[src/rtl/trim_pkg.sv]
// ============================================================================
// Module : trim_pkg
// Brief  : Shared constants and FSM state type for the trim stream receiver.
// Rev    : 1.0  initial release
// ============================================================================
`default_nettype none

package trim_pkg;
  localparam int TRIM_W       = 12;
  localparam int TRIM_TIMEOUT = 64;

  typedef enum logic [0:0] {
    IDLE  = 1'b0,
    SHIFT = 1'b1
  } trim_rx_st_t;
endpackage

`default_nettype wire

[src/rtl/trim_edge_sync.sv]
// ============================================================================
// Module : trim_edge_sync
// Brief  : ENCLK rising-edge detector with optional 2-flop input synchronisers
//          (enabled by macro TRIM_RX_SYNC_EN).
// Rev    : 1.0  initial release
// ============================================================================
`default_nettype none

module trim_edge_sync (
  input  logic clk_i,
  input  logic rst_i,
  input  logic enclk_i,
  input  logic dout_i,
  output logic edge_o,
  output logic din_o
);
  logic enc_s;
  logic din_s;
  logic enc_d_q;

`ifdef TRIM_RX_SYNC_EN
  logic [1:0] enc_sync_q;
  logic [1:0] din_sync_q;

  always_ff @(posedge clk_i or posedge rst_i) begin
    if (rst_i) begin
      enc_sync_q <= 2'b00;
      din_sync_q <= 2'b00;
    end else begin
      enc_sync_q <= {enc_sync_q[0], enclk_i};
      din_sync_q <= {din_sync_q[0], dout_i};
    end
  end

  assign enc_s = enc_sync_q[1];
  assign din_s = din_sync_q[1];
`else
  assign enc_s = enclk_i;
  assign din_s = dout_i;
`endif

  always_ff @(posedge clk_i or posedge rst_i) begin
    if (rst_i) begin
      enc_d_q <= 1'b0;
    end else begin
      enc_d_q <= enc_s;
    end
  end

  assign edge_o = enc_s & ~enc_d_q;
  assign din_o  = din_s;
endmodule

`default_nettype wire

[src/rtl/trim_rx.sv]
// ============================================================================
// Module : trim_rx
// Brief  : Serial trim-stream receiver; rebuilds WIDTH-bit frames into a held
//          TRIM_CODE word. Input synchronisers selected by TRIM_RX_SYNC_EN.
// Rev    : 1.0  initial release
// ============================================================================
`default_nettype none

module trim_rx
  import trim_pkg::*;
#(
  parameter int WIDTH     = TRIM_W,
  parameter int TIMEOUT   = TRIM_TIMEOUT,
  parameter bit MSB_FIRST = 1'b1
) (
  input  logic             CLK50,
  input  logic             RST,
  input  logic             DOUT,
  input  logic             ENCLK,
  output logic [WIDTH-1:0] TRIM_CODE,
  output logic             TRIM_VLD,
  output logic             BUSY,
  output logic             FRAME_ERR
);
  localparam int BCW = $clog2(WIDTH);
  localparam int TCW = $clog2(TIMEOUT);
  localparam logic [BCW-1:0] BIT_LAST = BCW'(WIDTH - 1);
  localparam logic [TCW-1:0] T_LAST   = TCW'(TIMEOUT - 1);

  logic enc_edge;
  logic din_s;

  trim_edge_sync u_edge (
    .clk_i   (CLK50),
    .rst_i   (RST),
    .enclk_i (ENCLK),
    .dout_i  (DOUT),
    .edge_o  (enc_edge),
    .din_o   (din_s)
  );

  trim_rx_st_t      state_q;
  logic [BCW-1:0]   bitcnt_q;
  logic [TCW-1:0]   tcnt_q;
  logic [WIDTH-1:0] shift_q;
  logic [WIDTH-1:0] shift_d;
  logic [WIDTH-1:0] code_q;
  logic             vld_q;
  logic             err_q;
  logic             busy_q;

  // The first captured bit travels to the MSB (MSB_FIRST) or the LSB end.
  always_comb begin
    shift_d = MSB_FIRST ? {shift_q[WIDTH-2:0], din_s} : {din_s, shift_q[WIDTH-1:1]};
  end

  always_ff @(posedge CLK50 or posedge RST) begin
    if (RST) begin
      state_q  <= IDLE;
      bitcnt_q <= '0;
      tcnt_q   <= '0;
      shift_q  <= '0;
      code_q   <= '0;
      vld_q    <= 1'b0;
      err_q    <= 1'b0;
      busy_q   <= 1'b0;
    end else begin
      vld_q <= 1'b0;
      err_q <= 1'b0;
      case (state_q)
        IDLE: begin
          if (enc_edge) begin
            shift_q  <= shift_d;
            bitcnt_q <= BCW'(1);
            tcnt_q   <= '0;
            state_q  <= SHIFT;
            busy_q   <= 1'b1;
          end
        end
        SHIFT: begin
          if (enc_edge) begin
            shift_q <= shift_d;
            tcnt_q  <= '0;
            if (bitcnt_q == BIT_LAST) begin
              code_q   <= shift_d;
              vld_q    <= 1'b1;
              bitcnt_q <= '0;
              state_q  <= IDLE;
              busy_q   <= 1'b0;
            end else begin
              bitcnt_q <= bitcnt_q + BCW'(1);
            end
          end else if (tcnt_q == T_LAST) begin
            // An edge in this same cycle is handled above, so it beats the timeout.
            err_q    <= 1'b1;
            bitcnt_q <= '0;
            tcnt_q   <= '0;
            shift_q  <= '0;
            state_q  <= IDLE;
            busy_q   <= 1'b0;
          end else begin
            tcnt_q <= tcnt_q + TCW'(1);
          end
        end
        default: begin
          state_q <= IDLE;
          busy_q  <= 1'b0;
        end
      endcase
    end
  end

  assign TRIM_CODE = code_q;
  assign TRIM_VLD  = vld_q;
  assign BUSY      = busy_q;
  assign FRAME_ERR = err_q;
endmodule

`default_nettype wire
[config.mk]
export PLATFORM = asap7
export DESIGN_NAME = trim_rx
export DESIGN_NICKNAME = d
export VERILOG_FILES = /design/src/rtl/trim_pkg.sv /design/src/rtl/trim_edge_sync.sv /design/src/rtl/trim_rx.sv
export SDC_FILE = /design/constraint.sdc
export NUM_CORES = 1
export LEC_CHECK = 0
export ABC_AREA = 1
export BUFFER_PORTS_ARGS = -buffer_cell BUFx4_ASAP7_75t_R
export CORE_UTILIZATION = 50
export CORNER = TC
export CTS_CLUSTER_DIAMETER = 15
export CTS_CLUSTER_SIZE = 12
export DETAILED_ROUTE_END_ITERATION = 8
export MAX_ROUTING_LAYER = M5
export PLACE_DENSITY = 0.76
export SLEW_MARGIN = 20
export SYNTH_ARGS = -nofsm -noshare
export SYNTH_HDL_FRONTEND = slang
export SYNTH_SLANG_ARGS = --single-unit
[constraint.sdc]
# times in ps, capacitances in fF
create_clock -name CLK50 -period 250 [get_ports CLK50]
set_clock_uncertainty 15 [all_clocks]
set_input_delay 50 -clock CLK50 [delete_from_list [all_inputs] [get_ports CLK50]]
set_output_delay 50 -clock CLK50 [all_outputs]
set_load 10 [all_outputs]
After elaboration in Yosys (flattened, before gate mapping)
Cells that the tools add are included.
{ "word_totals": {"romBits": 0, "out_inout_bits": 15, "ff_bits": 38, "input_bits": 4, "ram_bits": 0, "n_memories": 0, "word_cells": 51, "latch_bits": 0} }
{ "op_classes": {"n_mux": 29, "shift": 0, "order_cmp": 0, "div_mod_pow": 0, "reduce_logical": 3, "n_eq_ne": 5, "multipliers": 0, "bitwise": 3, "n_addsub": 2} }
{ "op_table": {"columns": ["op", "n"], "rows": [
  ["11-bit two-way mux", 3],
  ["11-bit one-hot mux with 2 select lines", 1],
  ["6-bit two-way mux", 3],
  ["4-bit two-way mux", 4],
  ["1-bit two-way mux", 14],
  ["6-bit one-hot mux with 2 select lines", 1],
  ["4-bit one-hot mux with 2 select lines", 1],
  ["6-bit by 1-bit adder with 6-bit output, second input constant", 1],
  ["6-bit equality test, second input constant", 1],
  ["3-bit by 2-bit != test with 1-bit output, second input constant", 2],
  ["3-bit AND reduction", 2],
  ["4-bit by 1-bit adder with 4-bit output, second input constant", 1],
  ["4-bit equality test, second input constant", 1],
  ["1-bit one-hot mux with 2 select lines", 2],
  ["2-bit != test, second input constant", 1],
  ["1-bit NOT", 2],
  ["2-bit AND reduction", 1],
  ["1-bit bitwise AND", 1]
]} }

Depth between registers and ports, before layout
Gate-level depths: netlist of the first run.
{ "logic_depth": {"word_depth": 4, "mapped_depth": 7, "ltp_nobuf": 6} }

Hierarchy
A second synthesis of the first run with hierarchy kept.
{ "unflattened": {"cells_unflattened": 182, "area_unflattened_um2": 26.929} }
{ "by_module_without_submodules": {"columns": ["module", "cells_per_inst", "seq_area_each_um2", "n_inst", "area_each_um2"], "rows": [
  ["trim_rx", 177, 14.026, 1, 26.244],
  ["trim_edge_sync", 5, 0.379, 1, 0.685]
]} }

Worst setup path before layout of the first run
No wires, ideal clock.
{ "synth_path": {"path_kind": "reg-to-reg", "start": "register tcnt_q[0]", "end": "register shift_q[6]", "n_path_buf": 1, "required_ps": 206.4, "path_slack_ps": -22.9, "path_stages_with_launch": 7, "setup_ps": 28.6, "synth_period_minus_slack_ps": 272.9, "t_arrival_ps": 229.3, "path_cell_list": "DFFASRHQNx1 -> NOR2x2 -> AND2x2 -> AOI21x1 -> NOR2x2 -> BUFx12f -> OAI21x1"} }
{ "synth_between": {"elab_chain_len": 3} }
{ "synth_lines": {"columns": ["element", "line_no", "rtl"], "rows": [
  ["start: declaration", "trim_rx.sv:44", "logic [TCW-1:0] tcnt_q;"],
  ["start signal: assignment", "trim_rx.sv:102", "tcnt_q <= tcnt_q + TCW'(1);"],
  ["6-bit equality test", "trim_rx.sv:93", "end else if (tcnt_q == T_LAST) begin"],
  ["3-bit by 2-bit != test with 1-bit output (no line)", null, null],
  ["2-bit AND reduction (no line)", null, null],
  ["end signal: assignment", "trim_rx.sv:73", "shift_q <= shift_d;"],
  ["end signal: assignment", "trim_rx.sv:82", "shift_q <= shift_d;"],
  ["end: declaration", "trim_rx.sv:45", "logic [WIDTH-1:0] shift_q;"]
]} }
No other way between the ends.
A chain may end at the register's enable or synchronous reset.

Worst setup path in the final report of the first run
{ "layout_path": {"start": "register tcnt_q[1]", "end": "register busy_q, in the netlist BUSY"} }
{ "layout_between": {"elab_chain_len": 3} }
{ "layout_lines": {"columns": ["element", "line_no", "rtl"], "rows": [
  ["6-bit equality test", "trim_rx.sv:93", null],
  ["3-bit by 2-bit != test with 1-bit output (no line)", null, null],
  ["3-bit AND reduction (no line)", null, null],
  ["end signal: assignment", "trim_rx.sv:89", "busy_q <= 1'b0;"],
  ["end signal: assignment", "trim_rx.sv:100", "busy_q <= 1'b0;"],
  ["end signal: assignment", "trim_rx.sv:107", "busy_q <= 1'b0;"],
  ["end: declaration", "trim_rx.sv:50", "logic busy_q;"]
]} }
No other way between the ends.

==> metrics.md, run 1 <==
| Metric | Value |
|---|---|
| Outcome | `finished clean` |
| Chip Width | `9.31 um` |
| Routed Antenna Nets | `0` |
| Hold_sp | `DOUT` |
| Clk pin slew, worst setup/hold paths | `38 ps` |
| Hold Path Depth | `3` |
| # diodes | `0` |
| CP cell instances | `NOR2x2 > AND2x4 > AOI21x1 > BUFx3 > NOR2x1 > OAI21x1` |
| Final Total Pwr | `487 uW` |
| Reg-to-Reg Start | `tcnt_q[1]` |
| Setup Viol. Count Final | `0` |
| Num Clock Sinks | `38` |
| CTS root buf | `BUFx2` |
| Maxcap violations | `0` |
| Core Util, Final | `0.659` |
| FF-to-FF End | `BUSY` |
| Crit share post-route | `0.980` |
| Fin. Hold Viols | `0` |
| Crit. Startpoint | `tcnt_q[1]` |
| Final Max Tran Viols | `0` |
| Initial core utilization | `0.526` |
| Largest net degree at the start of global routing | `39` |
| First-pass DRT Iterations | `2` |
| Max_slew headroom | `0.596` |
| Dpl hpwl | `277 um` |
| FMAX | `4.08 GHz` |
| Port bufs | `18` |
| Worst-Skew Late Latency | `54 ps` |
| Leakage | `24.3 nW` |
| Critical Path AT | `264 ps` |
| Min cycle time layout | `245 ps` |
| RSZ-0062 raised after global routing | `true` |
| Die ar. | `86.6 sq um` |
| Routed WL per cell | `1.24 um` |
| Num CTS Buffers | `5` |
| Crit Path Class | `reg -> reg` |
| DR vias | `1608` |
| CP max-delay cell | `DFFASRHQNx1` |
| DRT iter0 DRCs | `6` |
| Fillers | `297` |
| CTS tree | `built` |
| Avg Vias per Cell | `5.25` |
| Number of cells produced by synthesis | `178` |
| CP required | `269 ps` |
| Crit end category | `flip-flop` |
| Crit-path max FO | `5` |
| Critical Path Max Stage Delay | `76 ps` |
| GR Overflow Total | `0` |
| Fin Setup TNS | `0 ps` |
| Yosys cell types | `19` |
| Layout Nets | `257` |
| Reg2Reg Setup Slack | `5 ps` |
| Die Ht | `9.31 um` |
| H-Tree Level Count | `2` |
| Number of synthesized register bits | `38` |
| WL final | `378 um` |
| I/O pins | `19` |
| Worst R2R Path Depth | `6` |
| Tot GR Track Use | `0.0765` |
| Sequential area share after synthesis | `0.540` |
| Peak supply drop | `0.00303 V` |
| Vias in the first global route | `1458` |
| DRC | `0` |
| Warnings, synthesis | `1` |
| CP Launch Type | `flip-flop` |
| Power per cell area | `14500 nW/um^2` |
| Sink of the worst hold path | `shift_q[0]` |
| Cell Area, Synth | `26.7 sq um` |
| Clk buf depth | `2` |
| Synthesized area per cell | `0.150 sq um` |
| Ratio of cells with drive above 1 in the final layout | `0.220` |
| Layout area overhead | `25.5%` |
| # rows | `26` |
| Hold WC Path Type | `in -> reg` |
| GP Congestion | `0.543` |
| First-pass GRT wire length | `656 um` |
| Worst Max-Slew Pin Slew | `129 ps` |
| Core area | `50.8 sq um` |
## critical path, delay by kind of cell (launching register included)
family	cells	cell delay, ps
AOI/OAI and AO/OA	2	42
buffers and inverters	1	33
DFF	1	76
and+or+nand+nor	3	57
## how the worst max path moves through the flow
stage                       endpoint  depth (start not counted)
after floorplan           shift_q[6]                          6
after global placement     tcnt_q[5]                          5
after detailed placement   tcnt_q[5]                          5
after CTS                 shift_q[1]                          5
after global routing            BUSY                          6
final                           BUSY                          6
## report_power, final
group          internal [mW]  switching [mW]  leakage [nW]
Combinational         0.0754           0.118          17.5
Clock                 0.0371          0.0611         0.733
Sequential             0.171          0.0239          6.09
Total                  0.284           0.203          24.3
## placed cells by master (no fill, tap or decap), drive strengths merged
cell type,instances
BUF,40
DFFASRHQN,38
TIEHI,38
INV,37
OAI21,26
NAND2,24
NOR2,18
AOI21,9
OR3,8
AND2,5
AO21,4
AND3,3
XOR2,2
NAND3,1
OA21,1
## flip-flops by register name, summed over array words and instances (netlist names)
| signal | flops |
|---|---|
| state_q | 1 |
| BUSY | 1 |
| bitcnt_q | 4 |
| shift_q | 11 |
| FRAME_ERR | 1 |
| tcnt_q | 6 |
| u_edge.enc_d_q | 1 |
| TRIM_CODE | 12 |
| TRIM_VLD | 1 |
## per-stage QoR
stage                     instance area (sq um)  instances  hold WS (ps)  setup WS [ps]
after global placement                     32.4        294          41.2           9.19
final                                      33.5        306          3.93           5.08
after global routing                       33.5        306          1.05          -2.06
after floorplan                            28.5        215          24.6          -19.2
after detailed placement                   32.4        294          41.7           3.32
after CTS                                  33.2        303          2.50          0.113
## cells by family (layout without fill, tap and decap cells)
group           after synthesis  after routing  share of synthesized area
other cells                   1             38                    0.00164
flops                        38             38                      0.540
compound gates               40             40                      0.170
buf+inv                      39             77                     0.0797
simple gates                 58             59                      0.197
xor+xnor                      2              2                     0.0120
## timing repair
action | 4_1_cts | 5_1_grt
hold buffers | 1 | 0
hold endpoints to repair | 1 | 0
endpoints found under the setup margin | 0 | 14
resized for setup | 0 | 2
setup buffers | 0 | 2
## Yosys cell counts (all sizes together)
cell	n	area (sq um)
OAI21	26	3.03
OA21	1	0.102
XOR2	2	0.321
INV	35	1.55
AND2	5	0.437
NOR2	17	1.60
DFFASRHQN	38	14.4
TIEHI	1	0.0437
BUF	4	0.583
AND3	3	0.262
NAND3	1	0.160
AO21	4	0.350
OR3	8	0.700
AOI21	9	1.05
NAND2	24	2.10
## final cells by class
type                       count  area (sq um)  share of cell area
multi-input combinational    101          10.4               0.312
clock buffer                   6         0.539              0.0161
tap                           52          1.52              0.0453
tie                           38          1.66              0.0496
inverter                      35          1.56              0.0466
clock inverter                 2         0.146             0.00435
timing repair buffer          34          3.22              0.0962
sequential                    38          14.4               0.430
## layer usage
metal	vias to the layer above	routed length [um]	part of all wire	global-route usage
M1	658	-	-	-
M2	877	153	0.40	0.132
M3	59	183	0.48	0.111
M4	14	31	0.082	0.0248
M5	0	9	0.024	0.0210
M6	0	0	0	-
M7	-	0	0	-
Power figures use the tool's default switching activity.
==> inputs of run 2 (changes only) <==
--- a/config.mk
+++ b/config.mk
@@ -7,13 +7,15 @@
 export LEC_CHECK = 0
 export ABC_AREA = 1
 export BUFFER_PORTS_ARGS = -buffer_cell BUFx4_ASAP7_75t_R
-export CORE_UTILIZATION = 50
+export CORE_MARGIN = 1
+export CORE_UTILIZATION = 35
 export CORNER = TC
+export CTS_BUF_LIST = BUFx8_ASAP7_75t_R
 export CTS_CLUSTER_DIAMETER = 15
 export CTS_CLUSTER_SIZE = 12
 export DETAILED_ROUTE_END_ITERATION = 8
 export MAX_ROUTING_LAYER = M5
-export PLACE_DENSITY = 0.76
+export PLACE_DENSITY = 0.59
 export SLEW_MARGIN = 20
 export SYNTH_ARGS = -nofsm -noshare
 export SYNTH_HDL_FRONTEND = slang
==> run 2 against run 1 <==
Non-clock buffer count up 1. Critical path type unchanged. Sequential power hardly changed. First-iteration DRC count grew to 4.3 times the previous value. Critical endpoint is now TRIM_CODE[2]. Register-to-register slack barely moved. Largest power group unchanged. Via count is 1.1% higher. Final cell count up 3.9%. Clock power increased by 50%. Highest routed layer unchanged.
==> metrics.md, run 2 (same netlist as run 1, synthesis figures left out) <==
| Metric | Value |
|---|---|
| # diodes | `0 (unchanged)` |
| Avg Vias per Cell | `5.11 (was 5.25)` |
| Die ar. | `115 sq um (was 86.6 sq um)` |
| Post-CTS setup buffer count | `0 (unchanged)` |
| Layout Nets | `257 (unchanged)` |
| Layout area overhead | `29.0% (was 25.5%)` |
| I/O pins | `19 (unchanged)` |
| Final Total Pwr | `533 uW (was 487 uW)` |
| # rows | `32 (was 26)` |
| GR Overflow Total | `0 (unchanged)` |
| Reg-to-Reg Start | `u_edge.enc_d_q (was tcnt_q[1])` |
| DRC | `0 (unchanged)` |
| Internal | `331 uW (was 284 uW)` |
| DRT iter0 DRCs | `26 (was 6)` |
| DR vias | `1626 (was 1608)` |
| Crit Path Class | `reg -> reg (unchanged)` |
| Hold_sp | `ENCLK (was DOUT)` |
| Place WS | `-0.155 ps (was 3.32 ps)` |
| Fillers | `394 (was 297)` |
| Switching share of power | `0.379 (was 0.417)` |
| Sequential standard cell area | `14.4 sq um (unchanged)` |
| Num CTS Buffers | `5 (unchanged)` |
| Worst Max-Slew Pin Slew | `123 ps (was 129 ps)` |
| WHS | `0.901 ps (was 3.93 ps)` |
| Core Util, Final | `0.458 (was 0.659)` |
| Ratio of cells with drive above 1 in the final layout | `0.217 (was 0.220)` |
| FMAX | `4.10 GHz (was 4.08 GHz)` |
| Fin. Hold Viols | `0 (unchanged)` |
| P_sw | `202 uW (was 203 uW)` |
| Largest net degree at the start of global routing | `23 (was 39)` |
| Outcome | `finished clean (unchanged)` |
| PnR worst setup slack | `5.95 ps (was 5.08 ps)` |
| CTS Hold Bufs | `0 (was 1)` |
| Num Clock Sinks | `38 (unchanged)` |
| Area of the multi-input gates | `10.3 sq um (was 10.4 sq um)` |
| M3 Wirelength | `193 um (was 183 um)` |
| Worst-Skew Late Latency | `47 ps (was 54 ps)` |
| Min cycle time layout | `244 ps (was 245 ps)` |
| CP required | `264 ps (was 269 ps)` |
| Highest-count cells in the layout ignoring fill and taps | `DFFASRHQNx1 (38), TIEHIx1 (38), INVx1 (34) (was DFFASRHQNx1 (38), TIEHIx1 (38), INVx1 (33))` |
| Clk pin slew, worst setup/hold paths | `15 ps (was 38 ps)` |
| CP cell instances | `NAND2x2 > NOR2x1 > AND2x6 > BUFx3 > OAI21x1 (was NOR2x2 > AND2x4 > AOI21x1 > BUFx3 > NOR2x1 > OAI21x1)` |
| Hold WC Path Type | `in -> reg (unchanged)` |
| Crit share post-route | `0.976 (was 0.980)` |
| Logic gate share of total power | `0.355 (was 0.397)` |
| Tot GR Track Use | `0.0634 (was 0.0765)` |
| Clk buf depth | `2 (unchanged)` |
| Chip Width | `10.7 um (was 9.31 um)` |
| Final Max Tran Viols | `0 (unchanged)` |
| Final std cells w/o fill | `318 (was 306)` |
| CTS root buf | `BUFx8 (was BUFx2)` |
| RSZ-0062 raised after global routing | `false (was true)` |
| H-Tree Level Count | `2 (unchanged)` |
| Max reg flops | `12 (unchanged)` |
| CP Launch Type | `flip-flop (unchanged)` |
| Peak supply drop | `0.00412 V (was 0.00303 V)` |
| Max_slew headroom | `0.616 (was 0.596)` |
| GP Congestion | `0.520 (was 0.543)` |
| Critical Path Max Stage Delay | `75 ps (was 76 ps)` |
| Die Ht | `10.7 um (was 9.31 um)` |
| Power share of the sequential group | `0.370 (was 0.401)` |
| Placed Cells | `310 (was 294)` |
| Crit end category | `flip-flop (unchanged)` |
| Setup Viol. Count Final | `0 (unchanged)` |
| Routed Antenna Nets | `0 (unchanged)` |
| Core area | `75.1 sq um (was 50.8 sq um)` |
| Port bufs | `18 (unchanged)` |
| Leakage | `25.6 nW (was 24.3 nW)` |
| WL final | `390 um (was 378 um)` |
| Initial core utilization | `0.355 (was 0.526)` |
| Dpl hpwl | `302 um (was 277 um)` |
| Crit-path max FO | `22 (was 5)` |
| Clock power share | `0.275 (was 0.202)` |
| CP max-delay cell | `DFFASRHQNx1 (unchanged)` |
| First-pass GRT wire length | `707 um (was 656 um)` |
| Routed WL per cell | `1.23 um (was 1.24 um)` |
| First-pass DRT Iterations | `4 (was 2)` |
| Post-CTS resize count | `0 (unchanged)` |
| Maxcap violations | `0 (unchanged)` |
| Vias in the first global route | `1572 (was 1458)` |
| CTS tree | `built (unchanged)` |
| M2 wire length | `155 um (was 153 um)` |
| Crit. Startpoint | `u_edge.enc_d_q (was tcnt_q[1])` |
| M4 wire length | `29 um (was 31 um)` |
| Power per cell area | `15500 nW/um^2 (was 14500 nW/um^2)` |
| Critical Path AT | `258 ps (was 264 ps)` |
==> run 2: power by group through the flow <==
stage	clock (mW)	sequential, mW	combinational (mW)
5_1_grt	0.156	0.199	0.199
2_1_floorplan	0	0.203	0.145
6_report	0.147	0.197	0.189
4_1_cts	0.150	0.197	0.190
3_5_place_dp	0	0.201	0.190
3_3_place_gp	0	0.200	0.189
==> run 2: layout make-up <==
cell class                 count  area share
clock buffer                   6      0.0305
clock inverter                 2     0.00423
inverter                      35      0.0449
multi-input combinational    100       0.300
sequential                    38       0.418
tap                           64      0.0542
tie                           38      0.0483
timing repair buffer          35      0.0999
==> run 2: worst max-delay path, delay by kind of cell, from the launching register on <==
family                 cells  cell delay [ps]
flip-flops                 1               75
buffers and inverters      1               31
AND/OR/NAND/NOR            3               84
AO/OA/AOI/OAI              1               12
==> run 2: routing by layer <==
| metal | vias to the layer above | track usage | part of all wire |
|---|---|---|---|
| M1 | 657 | - | - |
| M2 | 904 | 0.105 | 0.40 |
| M3 | 52 | 0.0959 | 0.49 |
| M4 | 13 | 0.0176 | 0.074 |
| M5 | 0 | 0.0201 | 0.028 |
| M6 | 0 | - | 0 |
| M7 | - | - | 0 |
==> run 2: metrics by stage <==
stage	cell area (sq um)	TNS (ps)
3_3_place_gp	33.2	0
5_1_grt	34.4	0
6_report	34.4	0
4_1_cts	34.4	0
2_1_floorplan	28.5	-178
3_5_place_dp	33.2	-0.155
==> run 2: worst paths after layout <==
kind / endpoint / slack, ps / depth (start not counted)
hold reg to reg: shift_q[4] / 41 / 1
setup reg to reg: TRIM_CODE[2] / 6 / 5
hold / removal: u_edge.enc_d_q / 0.9 / 1
min in group asynchronous: tcnt_q[1] / 22 / 2
max in group asynchronous: TRIM_CODE[10] / 127 / 3
setup / recovery: TRIM_CODE[2] / 6 / 5
==> inputs of run 3 (changes only) <==
--- a/config.mk
+++ b/config.mk
@@ -6,7 +6,6 @@
 export NUM_CORES = 1
 export LEC_CHECK = 0
 export ABC_AREA = 1
-export BUFFER_PORTS_ARGS = -buffer_cell BUFx4_ASAP7_75t_R
 export CORE_MARGIN = 1
 export CORE_UTILIZATION = 35
 export CORNER = TC
@@ -14,9 +13,12 @@
 export CTS_CLUSTER_DIAMETER = 15
 export CTS_CLUSTER_SIZE = 12
 export DETAILED_ROUTE_END_ITERATION = 8
+export DONT_BUFFER_PORTS = 1
 export MAX_ROUTING_LAYER = M5
-export PLACE_DENSITY = 0.59
+export PLACE_DENSITY = 0.56
 export SLEW_MARGIN = 20
 export SYNTH_ARGS = -nofsm -noshare
 export SYNTH_HDL_FRONTEND = slang
+export SYNTH_HIERARCHICAL = 1
+export SYNTH_MINIMUM_KEEP_SIZE = 0
 export SYNTH_SLANG_ARGS = --single-unit
==> run 3 against run 2 <==
Final cell count is 3.5% lower. Core utilization is 2.1 points lower. Non-clock buffer count decreased by 12. Area after synthesis is 0.87% higher. Sequential cell count unchanged. Sequential share of layout area up 2.0 points. Clock power is 3% lower. Maximum frequency up 3.9%. Critical path type unchanged.
==> metrics.md, run 3 <==
| Metric | Value |
|---|---|
| Outcome | `finished clean (unchanged)` |
| Final Max Tran Viols | `0 (unchanged)` |
| GP Congestion | `0.546 (was 0.520)` |
| Crit-path max FO | `22 (unchanged)` |
| Crit Path Class | `reg -> reg (unchanged)` |
| DRC | `0 (unchanged)` |
| Fillers | `418 (was 394)` |
| Vias in the first global route | `1505 (was 1572)` |
| M4 wire length | `26 um (was 29 um)` |
| Internal | `314 uW (was 331 uW)` |
| Initial core utilization | `0.358 (was 0.355)` |
| WL final | `383 um (was 390 um)` |
| M2 wire length | `159 um (was 155 um)` |
| # diodes | `0 (unchanged)` |
| Ratio of cells with drive above 1 in the final layout | `0.185 (was 0.217)` |
| Critical Path AT | `249 ps (was 258 ps)` |
| Maxcap violations | `0 (unchanged)` |
| Post-synth top area cell | `DFFASRHQNx1 (unchanged)` |
| # rows | `32 (unchanged)` |
| First-pass GRT wire length | `662 um (was 707 um)` |
| Crit end category | `flip-flop (unchanged)` |
| Critical Path Max Stage Delay | `58 ps (was 75 ps)` |
| Number of cells produced by synthesis | `182 (was 178)` |
| Largest net degree at the start of global routing | `38 (was 23)` |
| Synth top area share | `0.535 (was 0.540)` |
| Yosys cell types | `21 (was 19)` |
| Port bufs | `0 (was 18)` |
| Layout Nets | `247 (was 257)` |
| DR vias | `1549 (was 1626)` |
| CP Launch Type | `flip-flop (unchanged)` |
| CP most frequent cell | `AND2x4` |
| Routed WL per cell | `1.25 um (was 1.23 um)` |
| CP Buf/Inv Count | `2 (was 1)` |
| Max reg flops | `12 (unchanged)` |
| Commonest cells in the netlist | `INVx1 (39), DFFASRHQNx1 (38), NAND2x1 (31) (was DFFASRHQNx1 (38), INVx1 (34), OAI21x1 (26))` |
| Num CTS Buffers | `5 (unchanged)` |
| Routed Antenna Nets | `0 (unchanged)` |
| Cell Area, Synth | `26.9 sq um (was 26.7 sq um)` |
| CP required | `264 ps (about the same)` |
| Ys flop type | `DFFASRHQNx1 (unchanged)` |
| First-pass DRT Iterations | `2 (was 4)` |
| Final Total Pwr | `488 uW (was 533 uW)` |
| Max_slew headroom | `0.645 (was 0.616)` |
| Num Clock Sinks | `38 (unchanged)` |
| Tot GR Track Use | `0.0596 (was 0.0634)` |
| Switching share of power | `0.357 (was 0.379)` |
| Post-synth ARST share | `1.00 (unchanged)` |
| Layout area overhead | `22.0% (was 29.0%)` |
| CP cell instances | `AND2x4 > INVx4 > NOR2x1 > AND2x4 > BUFx3 > OAI21x1 (was NAND2x2 > NOR2x1 > AND2x6 > BUFx3 > OAI21x1)` |
| Post-CTS resize count | `0 (unchanged)` |
| Sequential area share after synthesis | `0.535 (was 0.540)` |
| Clock power share | `0.291 (was 0.275)` |
| DRT iter0 DRCs | `38 (was 26)` |
| Power per cell area | `14900 nW/um^2 (was 15500 nW/um^2)` |
| Sequential standard cell area | `14.4 sq um (unchanged)` |
| Clk pin slew, worst setup/hold paths | `15 ps (about the same)` |
| Core area | `75.1 sq um (unchanged)` |
| Die Ht | `10.8 um (was 10.7 um)` |
| Hold WC Path Type | `in -> async (was in -> reg)` |
| GR Overflow Total | `0 (unchanged)` |
| Number of synthesized register bits | `38 (unchanged)` |
| Leading cell type by number of instances after synthesis | `INVx1 (was DFFASRHQNx1)` |
| Leading cell type in the layout, fill and taps excluded | `INVx1` |
| Chip Width | `10.8 um (was 10.7 um)` |
| Worst-Skew Late Latency | `47 ps (about the same)` |
| Clk buf depth | `2 (unchanged)` |
| P_sw | `174 uW (was 202 uW)` |
| CTS root buf | `BUFx8 (unchanged)` |
| Worst Max-Slew Pin Slew | `114 ps (was 123 ps)` |
| I/O pins | `19 (unchanged)` |
| Logic gate share of total power | `0.323 (was 0.355)` |
| Warnings, synthesis | `33 (was 1)` |
| Peak supply drop | `0.00282 V (was 0.00412 V)` |
| RSZ-0062 raised after global routing | `false (unchanged)` |
| FMAX | `4.26 GHz (was 4.10 GHz)` |
| Fin. Hold Viols | `0 (unchanged)` |
| Die ar. | `116 sq um (was 115 sq um)` |
| M3 Wirelength | `181 um (was 193 um)` |
| H-Tree Level Count | `2 (unchanged)` |
| Crit share post-route | `0.940 (was 0.976)` |
| Area of the multi-input gates | `10.1 sq um (was 10.3 sq um)` |
| Setup Viol. Count Final | `0 (unchanged)` |
| Avg Vias per Cell | `5.05 (was 5.11)` |
| WHS | `2.17 ps (was 0.901 ps)` |
| Synthesized area per cell | `0.148 sq um (was 0.150 sq um)` |
| Leakage | `23.3 nW (was 25.6 nW)` |
| CP max-delay cell | `DFFASRHQNx1 (unchanged)` |
| Min cycle time layout | `235 ps (was 244 ps)` |
| Highest-count cells in the layout ignoring fill and taps | `INVx1 (39), DFFASRHQNx1 (38), TIEHIx1 (38) (was DFFASRHQNx1 (38), TIEHIx1 (38), INVx1 (34))` |
| Dpl hpwl | `287 um (was 302 um)` |
| Top cells by area, synth | `DFFASRHQNx1 (53%), OAI21x1 (13%), NAND2x1 (10%) (was DFFASRHQNx1 (54%), OAI21x1 (11%), NAND2x1 (7.9%))` |
| Post-CTS setup buffer count | `0 (unchanged)` |
| CTS tree | `built (unchanged)` |
| Power share of the sequential group | `0.386 (was 0.370)` |
| Crit-path leading delay family | `simple AND/OR/NAND/NOR gates (unchanged)` |
[run 3: cell count changes after synthesis, sizes merged, moves of 2 or more]
cell / change
NAND2: +8
OR3: -6
AOI21: -5
INV: +5
NOR2: -5
OAI21: +3
AND3: -2
AO21: +2
[run 3: path summary, 6_finish.rpt]
| check | cells past startpoint | from | slack [ps] | endpoint |
|---|---|---|---|---|
| setup / recovery | 6 | u_edge/enc_d_q | 15 | TRIM_CODE[1] |
| hold reg to reg | 1 | TRIM_CODE[6] | 41 | TRIM_CODE[6] |
| max in group asynchronous | 2 | RST | 183 | bitcnt_q[2] |
| setup reg to reg | 6 | u_edge/enc_d_q | 15 | TRIM_CODE[1] |
| hold / removal | 3 | RST | 2 | u_edge/enc_d_q |
| min in group CLK50 | 2 | ENCLK | 9 | u_edge/enc_d_q |
[run 3: worst min-delay path, delay by kind of cell]
family | cells | cell delay [ps]
buffers and inverters | 3 | 40
[run 3: through the flow]
step                TNS (ps)  std cells  utilization  cell area [sq um]  setup slack, ps
floorplan               -151        218            -               28.5            -15.8
global placement           0        295        0.418               31.4             10.6
detailed placement         0        295        0.418               31.4             8.65
CTS                        0        307        0.437               32.8             13.7
global route               0        307        0.437               32.8             6.13
finish                     0        307        0.437               32.8             15.0
[run 3: layout make-up]
type	count	share of cell area
Multi-Input combinational cell	97	0.306
Timing Repair Buffer	23	0.0590
Tie cell	38	0.0506
Tap cell	64	0.0568
Clock buffer	6	0.0320
Sequential cell	38	0.439
Clock inverter	1	0.00222
Inverter	40	0.0546
[run 3: cells by family (layout without fill, tap and decap cells)]
family | after synthesis | in the layout | synth area share
XOR/XNOR | 3 | 3 | 0.0179
buffers and inverters | 45 | 70 | 0.0883
AO/OA/AOI/OAI | 40 | 40 | 0.166
other | 2 | 38 | 0.00325
flip-flops | 38 | 38 | 0.535
AND/OR/NAND/NOR | 54 | 54 | 0.189
[run 3: power by group through the flow]
| stage | Clock, mW | Sequential [mW] | Combinational, mW |
|---|---|---|---|
| after CTS | 0.145 | 0.189 | 0.160 |
| final | 0.142 | 0.189 | 0.158 |
| after detailed placement | 0 | 0.192 | 0.158 |
| after global routing | 0.150 | 0.190 | 0.166 |
| after floorplan | 0 | 0.198 | 0.122 |
| after global placement | 0 | 0.192 | 0.157 |
[run 3: metal layers]
layer  part of all wire  GRT usage  vias to the layer above
M1                    -          -                      626
M2                 0.42     0.0986                      867
M3                 0.47     0.0889                       42
M4                0.068     0.0165                       14
M5                0.039     0.0209                        0
M6                    0          -                        0
M7                    0          -                        -
[run 3: repair_timing]
action / in CTS / in global routing
endpoints found under the setup margin: 0 / 0
hold buffers: 5 / 0
hold endpoints to repair: 4 / 0
